<file path="src/rtl/serial_asm_pkg.sv">
// Shared types and helpers for the serial word assembler.
// The fill counter must reach N inclusive, hence N+1 states.
package serial_asm_pkg;

  typedef enum logic [0:0] {
    StFill,
    StFull
  } asm_state_e;

  function automatic int unsigned fill_width(input int unsigned n);
    return $clog2(n + 1);
  endfunction

endpackage

</file>
<file path="src/rtl/serial_word_assembler_if.sv">
// Serial-in / parallel-out handshake bundle for the serial word assembler.
// master = bit source and word sink; slave = the assembler.
interface serial_word_assembler_if #(
  parameter int unsigned N = 9
);

  logic         bit_in;
  logic         bit_valid;
  logic         bit_ready;
  logic         flush;
  logic [N-1:0] word_out;
  logic         word_valid;
  logic         word_ready;

  modport master (
    output bit_in, bit_valid, flush, word_ready,
    input  bit_ready, word_out, word_valid
  );

  modport slave (
    input  bit_in, bit_valid, flush, word_ready,
    output bit_ready, word_out, word_valid
  );

endinterface

</file>
<file path="src/rtl/word_out_slot.sv">
// One-entry valid/ready output register slice.
// A load in the same cycle as a drain keeps the slot full with the new word.
module word_out_slot #(
  parameter int unsigned N = 9
) (
  input  logic         clk,
  input  logic         rst_n,
  input  logic         load_i,
  input  logic [N-1:0] data_i,
  input  logic         ready_i,
  output logic         valid_o,
  output logic [N-1:0] data_o,
  output logic         empty_or_draining_o
);

  logic         valid_q;
  logic [N-1:0] data_q;

  always_ff @(posedge clk) begin
    if (!rst_n) begin
      valid_q <= 1'b0;
      data_q  <= '0;
    end else if (load_i) begin
      valid_q <= 1'b1;
      data_q  <= data_i;
    end else if (ready_i) begin
      valid_q <= 1'b0;
    end
  end

  assign valid_o             = valid_q;
  assign data_o              = data_q;
  assign empty_or_draining_o = !valid_q || ready_i;

endmodule

</file>
<file path="src/rtl/serial_word_assembler.sv">
// Bit-serial to N-bit parallel word assembler feeding the popcount stage.
// Shift register plus one output slot allows one word every N bits with no bubbles.
module serial_word_assembler
  import serial_asm_pkg::*;
#(
  parameter int unsigned N         = 9,
  parameter bit          LSB_FIRST = 1'b1,
  parameter int unsigned WCW       = 16
) (
  input  logic                       clk,
  input  logic                       rst_n,
  serial_word_assembler_if.slave     bus,
  output logic [fill_width(N)-1:0]   fill_level,
  output logic                       frag_drop,
  output logic [WCW-1:0]             word_cnt
);

  localparam int unsigned CW = fill_width(N);
  localparam logic [CW-1:0] FillLast = CW'(N - 1);
  localparam logic [CW-1:0] FillFull = CW'(N);

  asm_state_e     state_q, state_d;
  logic [N-1:0]   sr_q, sr_d;
  logic [CW-1:0]  fill_q, fill_d;
  logic           frag_q, frag_d;
  logic [WCW-1:0] cnt_q, cnt_d;
  logic           run_q;

  logic           bit_acc;
  logic [N-1:0]   shifted;
  logic           load;
  logic [N-1:0]   load_data;
  logic           slot_eod;

  word_out_slot #(
    .N (N)
  ) u_slot (
    .clk                 (clk),
    .rst_n               (rst_n),
    .load_i              (load),
    .data_i              (load_data),
    .ready_i             (bus.word_ready),
    .valid_o             (bus.word_valid),
    .data_o              (bus.word_out),
    .empty_or_draining_o (slot_eod)
  );

  // run_q keeps bit_ready low until the first cycle after reset release.
  assign bus.bit_ready = run_q && (state_q == StFill);
  assign bit_acc       = bus.bit_valid && bus.bit_ready;

  always_comb begin
    if (LSB_FIRST) begin
      shifted = {bus.bit_in, sr_q[N-1:1]};
    end else begin
      shifted = {sr_q[N-2:0], bus.bit_in};
    end
  end

  always_comb begin
    state_d   = state_q;
    sr_d      = sr_q;
    fill_d    = fill_q;
    frag_d    = 1'b0;
    load      = 1'b0;
    load_data = sr_q;
    unique case (state_q)
      StFill: begin
        if (bus.flush) begin
          fill_d = '0;
          frag_d = (fill_q != '0) || bit_acc;
        end else if (bit_acc) begin
          if (fill_q == FillLast) begin
            if (slot_eod) begin
              load      = 1'b1;
              load_data = shifted;
              fill_d    = '0;
            end else begin
              sr_d    = shifted;
              fill_d  = FillFull;
              state_d = StFull;
            end
          end else begin
            sr_d   = shifted;
            fill_d = fill_q + CW'(1);
          end
        end
      end
      StFull: begin
        if (slot_eod) begin
          load    = 1'b1;
          fill_d  = '0;
          state_d = StFill;
        end
      end
      default: state_d = StFill;
    endcase
  end

  assign cnt_d = (bus.word_valid && bus.word_ready) ? cnt_q + WCW'(1) : cnt_q;

  always_ff @(posedge clk) begin
    if (!rst_n) begin
      state_q <= StFill;
      sr_q    <= '0;
      fill_q  <= '0;
      frag_q  <= 1'b0;
      cnt_q   <= '0;
      run_q   <= 1'b0;
    end else begin
      state_q <= state_d;
      sr_q    <= sr_d;
      fill_q  <= fill_d;
      frag_q  <= frag_d;
      cnt_q   <= cnt_d;
      run_q   <= 1'b1;
    end
  end

  assign fill_level = fill_q;
  assign frag_drop  = frag_q;
  assign word_cnt   = cnt_q;

endmodule
</file>
<file path="src/flat_wrapper.sv">
// flat-port wrapper written by rule: the top's interface ports become plain ports
module serial_word_assembler_flat import serial_asm_pkg::*;
#(
  parameter int unsigned N         = 9,
  parameter bit          LSB_FIRST = 1'b1,
  parameter int unsigned WCW       = 16
)
  (clk, rst_n, fill_level, frag_drop, word_cnt, bus_bit_in, bus_bit_valid, bus_flush, bus_word_ready, bus_bit_ready, bus_word_out, bus_word_valid);
  serial_word_assembler_if #(.N(N)) bus_i ();
  input  logic clk;
  input  logic rst_n;
  output logic [fill_width(N)-1:0] fill_level;
  output logic frag_drop;
  output logic [WCW-1:0] word_cnt;
  input wire logic [$bits(bus_i.bit_in)-1:0] bus_bit_in;
  input wire logic [$bits(bus_i.bit_valid)-1:0] bus_bit_valid;
  input wire logic [$bits(bus_i.flush)-1:0] bus_flush;
  input wire logic [$bits(bus_i.word_ready)-1:0] bus_word_ready;
  output wire logic [$bits(bus_i.bit_ready)-1:0] bus_bit_ready;
  output wire logic [$bits(bus_i.word_out)-1:0] bus_word_out;
  output wire logic [$bits(bus_i.word_valid)-1:0] bus_word_valid;
  assign bus_i.bit_in = bus_bit_in;
  assign bus_i.bit_valid = bus_bit_valid;
  assign bus_i.flush = bus_flush;
  assign bus_i.word_ready = bus_word_ready;
  assign bus_bit_ready = bus_i.bit_ready;
  assign bus_word_out = bus_i.word_out;
  assign bus_word_valid = bus_i.word_valid;
  serial_word_assembler #(.N(N), .LSB_FIRST(LSB_FIRST), .WCW(WCW)) u_core (.clk(clk), .rst_n(rst_n), .bus(bus_i), .fill_level(fill_level), .frag_drop(frag_drop), .word_cnt(word_cnt));
endmodule
</file>
<file path="config.mk">
export PLATFORM = ihp-sg13g2
export DESIGN_NAME = serial_word_assembler_flat
export DESIGN_NICKNAME = d
export VERILOG_FILES = /design/src/rtl/serial_asm_pkg.sv /design/src/rtl/serial_word_assembler_if.sv /design/src/rtl/word_out_slot.sv /design/src/rtl/serial_word_assembler.sv /design/src/flat_wrapper.sv
export SDC_FILE = /design/constraint.sdc
export NUM_CORES = 1
export LEC_CHECK = 0
export BUFFER_PORTS_ARGS = -buffer_cell sg13g2_buf_2
export CORE_MARGIN = 20
export CORE_UTILIZATION = 39
export DETAILED_ROUTE_END_ITERATION = 16
export HOLD_SLACK_MARGIN = 0.06
export PLACE_DENSITY_LB_ADDON = 0.2
export SKIP_CTS_REPAIR_TIMING = 1
export SLEW_MARGIN = 20
export SYNTH_ARGS = -nofsm -noshare
export SYNTH_HDL_FRONTEND = slang
export SYNTH_SLANG_ARGS = --single-unit
</file>
<file path="constraint.sdc">
create_clock -name clk -period 1.7 [get_ports clk]
set_input_delay 0 -clock clk [delete_from_list [all_inputs] [get_ports clk]]
set_output_delay 0 -clock clk [all_outputs]
set_load 0.03 [all_outputs]
</file>
# [Word-level counts from Yosys, hierarchy flattened]
# Cells that the tools add are included.
[totals] wordCells=54 inputBits=6 output_inout_bits=32 ff_bits=42
[op_classes] add_sub_neg=2 eq_ne=4 n_reduce_logical=11 muxes=26 bitwise_logic=3
[op_table] cell="$mux 9" n=7
[op_table] cell="$mux 4" n=5
[op_table] cell="$add 16x1->16 const B" n=1
[op_table] cell="$mux 1" n=11
[op_table] cell="$pmux 4 s2" n=1
[op_table] cell="$add 4x1->4 const B" n=1
[op_table] cell="$eq 4x4->1 const B" n=1
[op_table] cell="$ne 2x2->1 const B" n=2
[op_table] cell="$pmux 1 s2" n=2
[op_table] cell="$reduce_and 4->1" n=1
[op_table] cell="$reduce_bool 4->1" n=1
[op_table] cell="$logic_and 1x1->1" n=3
[op_table] cell="$ne 3x2->1 const B" n=1
[op_table] cell="$not 1->1" n=3
[op_table] cell="$reduce_or 3->1" n=1
[op_table] cell="$logic_or 1x1->1" n=2
[op_table] cell="$reduce_and 2->1" n=1
[op_table] cell="$reduce_bool 2->1" n=1
[op_table] cell="$logic_not 1->1" n=1

# [Depth between registers and ports, before layout]
[logic_depth] depth_word=8 ltp_mapped=6 depth_no_buf=4

# [Cells and area by module]
# From an unflattened synthesis, not the netlist that was laid out.
[unflattened] hier_cells=226 hier_area_um2=4027.9
[by_module_without_submodules] mod="serial_word_assembler" instances=1 area_each_um2=3099.0 cells_per_inst=182 seq_area_each_um2=1567.6
[by_module_without_submodules] mod="word_out_slot" instances=1 area_each_um2=929.0 cells_per_inst=44 seq_area_each_um2=489.9

# [Worst setup path after synthesis]
# Ideal clock, no wire load.
[synth_path] path_type="reg-to-reg" from="reg u_core.u_slot.valid_q, in the netlist u_core.u_slot.valid_o" to="reg u_core.cnt_q[15], in the netlist u_core.word_cnt[15]" setup_ps=118 n_path_buf=1 setup_slack_ps=560 stages_incl_launch_ff=6 arrival_time_ps=1022 t_required_ps=1582 cell_sequence="dfrbpq_1 nand4_1 buf_4 nor4_2 nand4_1 mux2_1"
[synth_via] elab_chain_len=1
[synth_rtl] element="from (decl)" line="word_out_slot.sv:16" source="logic valid_q;"
[synth_rtl] element="from (signal assigned)" line="word_out_slot.sv:21" source="valid_q <= 1'b0;"
[synth_rtl] element="from (signal assigned)" line="word_out_slot.sv:24" source="valid_q <= 1'b1;"
[synth_rtl] element="from (signal assigned)" line="word_out_slot.sv:27" source="valid_q <= 1'b0;"
[synth_rtl] element="$logic_and 1x1->1" line="serial_word_assembler.sv:100" source="assign cnt_d = (bus.word_valid && bus.word_ready) ? cnt_q + WCW'(1) : cnt_q;"
[synth_rtl] element="to (signal assigned)" line="serial_word_assembler.sv:115" source="cnt_q <= cnt_d;"
[synth_rtl] element="to (decl)" line="serial_word_assembler.sv:26" source="logic [WCW-1:0] cnt_q, cnt_d;"
# Every way passes these cells.
# A chain may end at the register's enable or synchronous reset.

# [Worst setup path after layout]
[layout_path] from="in bus_word_ready" to="reg u_core.u_slot.data_q[0], in the netlist u_core.u_slot.data_o[0]"
[layout_via] elab_chain_len=6
[layout_rtl] element="from (decl)" line="flat_wrapper.sv:18" source="input wire logic [$bits(bus_i.word_ready)-1:0] bus_word_ready;"
[layout_rtl] element="$logic_or 1x1->1 *" line="word_out_slot.sv:33" source="assign empty_or_draining_o = !valid_q || ready_i;"
[layout_rtl] element="$mux 1 / $mux 9 (equally long branches)" line="serial_word_assembler.sv:74, serial_word_assembler.sv:90"
[layout_rtl] element="$mux 1 / $mux 9 (equally long branches)" line="serial_word_assembler.sv:73" source="if (fill_q == FillLast) begin"
[layout_rtl] element="$mux 1 / $mux 9 (equally long branches)" line="serial_word_assembler.sv:72" source="end else if (bit_acc) begin"
[layout_rtl] element="$mux 1 / $mux 9 (equally long branches)" line="serial_word_assembler.sv:69" source="if (bus.flush) begin"
[layout_rtl] element="$pmux 1 s2 / $mux 9 (equally long branches)" line="serial_word_assembler.sv:67" source="unique case (state_q)"
[layout_rtl] element="to (signal assigned)" line="word_out_slot.sv:25" source="data_q <= data_i;"
[layout_rtl] element="to (decl)" line="word_out_slot.sv:17" source="logic [N-1:0] data_q;"
# Mark *: on every way between the ends. The rest lies on a longest branch, timed or not.

==> results.py <==
metrics = {
    "outcome": {
        "status": "completed",
    },
    "critical_path": {
        "crit_start": "bus_word_ready",
        "crit_path_end_kind": "register",
        "r2r_slack_ps": 430,
        "path_class": "primary input to register",
        "slowest_delay_ps": 350,
        "path_buf_inv": 5,
        "crit_path_max_fanout": 8,
        "cp-start-kind": "primary input",
        "required_ps": 1810,
        "cp_slowest_cell": "dlygate4sd3_1",
        "path_cells": "dlygate4sd3_1, buf_2, nand2b_1, buf_1, buf_1, buf_1, nand4_1, o21ai_1, a21o_1",
        "crit_top_cell": "buf_1",
        "cpLargestDelayFamily": "buffers and inverters",
        "arrival_ps": 1380,
        "r2r_start": "u_core.u_slot.valid_o",
    },
    "finish": {
        "multi_input_area_sq_um": 1660,
        "ff_latch_area_sq_um": 2060,
        "layout-drive-gt1-share_pct": 15.1,
        "final_nets": 319,
        "syn2layout_area_growth_pct": 22.6,
        "n_antenna_cell": 0,
        "final_area_sq_um": 4740,
        "fillCellCount": 555,
        "final_cell_mix": "42 x dfrbpq_1, 42 x tiehi, 37 x buf_2, 22 x nor2_1, 21 x nand4_1",
    },
    "synth": {
        "yosysWarnings": 1,
        "syn-cell-area_sq_um": 3870,
        "avgSynthCellArea_sq_um": 17.9,
        "yosysTopAreaCell": "dfrbpq_1",
        "syn_inst": 216,
        "synth-seq-area-share_pct": 53.2,
        "synth_cell_types": 28,
        "synth_top_area_share_pct": 53.2,
        "synthTopCellsByArea": "dfrbpq_1 53%, nand4_1 5.9%, mux2_1 4.7%, nor2_1 4.1%, nand3_1 3.8%",
        "ys_ff_latch": 42,
    },
    "grt": {
        "gr-usage-all-layers_pct": 4.93,
        "grt_pass1_wl_mm": 10.6,
        "antenna_found_initial": 0,
        "grt_overflow": 0,
        "grt_max_degree": 9,
        "grt_pass1_vias": 1705,
    },
    "clock_tree": {
        "cts_max_level": 3,
        "numCtsBuffers": 9,
        "clk_path_buf_depth": 2,
        "cts_root_buf": "buf_4",
        "cts_tree": "done",
        "clk_pin_slew_ps": 50,
        "clk_latency_ps": 230,
        "cts_sinks": 42,
    },
    "sta": {
        "max_freq_ghz": 0.787,
        "hold_viol": 0,
        "fin_ws_ps": 429,
        "fin_skew_ps": 4.00,
        "holdWs_ps": 97.8,
        "worst_slew_pin_slew_ps": 244,
        "rsz0062_at_grt": "no",
        "slew_viol_final": 0,
        "drv_fanout": 0,
        "max-slew-margin-rel_pct": 90.3,
        "period_share_pct": 74.7,
        "setup_viol": 0,
        "finalSetupTns_ps": 0,
        "post-route-min-period_ps": 1270,
    },
    "floorplanning": {
        "die_height_um": 140,
        "coreArea_sq_um": 9390,
        "io_pins": 38,
        "tap_cells": 0,
        "initial_core_util_pct": 41.2,
        "die-area_sq_um": 19500,
        "die_w_um": 140,
        "rows": 25,
    },
    "drt": {
        "wl_metal3_mm": 2.84,
        "wl_mm": 6.61,
        "wire_per_inst_um": 20.9,
        "wl_metal2_mm": 3.76,
        "drt_iter0_markers": 88,
        "drt_pre_antenna_iters": 4,
        "vias": 1679,
        "viasPerCell": 5.30,
        "ant_nets": 0,
        "route.detailed.drc": 0,
        "dr_wl_metal4_um": 5,
    },
    "place": {
        "hpwlAfterDp_mm": 5.19,
        "gp_congestion": 0.490,
        "dpl_cell_area_sq_um": 4510,
        "dp_slack_ps": 464,
        "portBuffers": 37,
    },
    "flow_run": {
        "maxCapViolations": 0,
    },
    "hold_path": {
        "hold_start": "bus_bit_valid",
        "hold_class": "primary input to register",
    },
    "power_and_ir_drop": {
        "p_leak_nw": 306,
        "ir_drop_mv": 2.60,
        "power.density_nw_per_um2": 386,
    },
}
-- Yosys cell counts --
cell,n
xnor2_1,10
buf_2,5
o21ai_1,12
nor2_1,22
mux2_1,10
nor4_2,1
xor2_1,5
nand3b_1,2
and3_1,2
nor3_1,2
inv_1,5
nor4_1,4
or2_1,1
buf_1,7
nor3_2,1
tiehi,1
a21oi_1,5
nor2b_1,4
buf_4,1
dfrbpq_1,42
nand2b_1,3
a21o_1,10
nand4_1,21
and4_1,3
nand2_1,7
a221oi_1,1
nand3_1,16
and2_1,13
-- worst min-delay path, cell delays in order --
cell and delay, ps:
buf_2 60, and2_1 100, nand4_1 60, a21oi_1 60
-- logic make-up (layout without fill, tap and decap cells) --
kind of cell,count (synthesis),after routing,share of synthesized area (%)
and+or+nand+nor,102,102,25.1
DFF,42,42,53.2
AOI/OAI and AO/OA,28,28,7.65
buffers and inverters,18,78,3.57
xor gates and xnor gates,15,15,5.63
muxes,10,10,4.69
other,1,42,0.188
-- where the power goes --
| part | switching (mW) | total (mW) | internal (mW) |
|---|---|---|---|
| combinational | 0.0390 | 0.0616 | 0.0226 |
| clock | 0.225 | 0.431 | 0.205 |
| sequential | 0.00210 | 1.34 | 1.34 |
-- area by class of cell --
| class | count | area share, % |
|---|---|---|
| Inverter | 5 | 0.574 |
| Tie cell | 42 | 6.43 |
| Multi-Input combinational cell | 155 | 35.1 |
| Sequential cell | 42 | 43.4 |
| Clock buffer | 9 | 2.76 |
| Timing Repair Buffer | 58 | 11.1 |
| Clock inverter | 6 | 0.689 |
-- layer usage --
metal   global-route usage, %  vias to the layer above  share of wire (%)
Metal1                      -                      954                  -
Metal4                      0                        0              0.076
Metal2                   12.7                      719                 57
Metal3                   7.69                        6                 43
Metal5                      0                        -                  0
-- registers in the layout (all words and copies together) (netlist names) --
name / cells
u_core.fill_level: 4
u_core.frag_drop: 1
u_core.run_q: 1
u_core.sr_q: 9
u_core.state_q: 1
u_core.u_slot.data_o: 9
u_core.u_slot.valid_o: 1
u_core.word_cnt: 16
-- final timing paths --
kind,end,cells past startpoint
setup / recovery,u_core.u_slot.data_o[0],9
hold / removal,u_core.fill_level[1],4
setup reg to reg,u_core.u_slot.data_o[0],7
hold reg to reg,u_core.u_slot.data_o[2],1
-- through the flow --
step	util, %	std cells	total power, mW
finish	50.5	317	1.83
global placement	48.1	298	1.41
CTS	49.8	313	1.84
floorplan	-	257	1.40
global route	50.5	317	1.89
detailed placement	48.1	298	1.41
(Power assumes the default switching activity.)
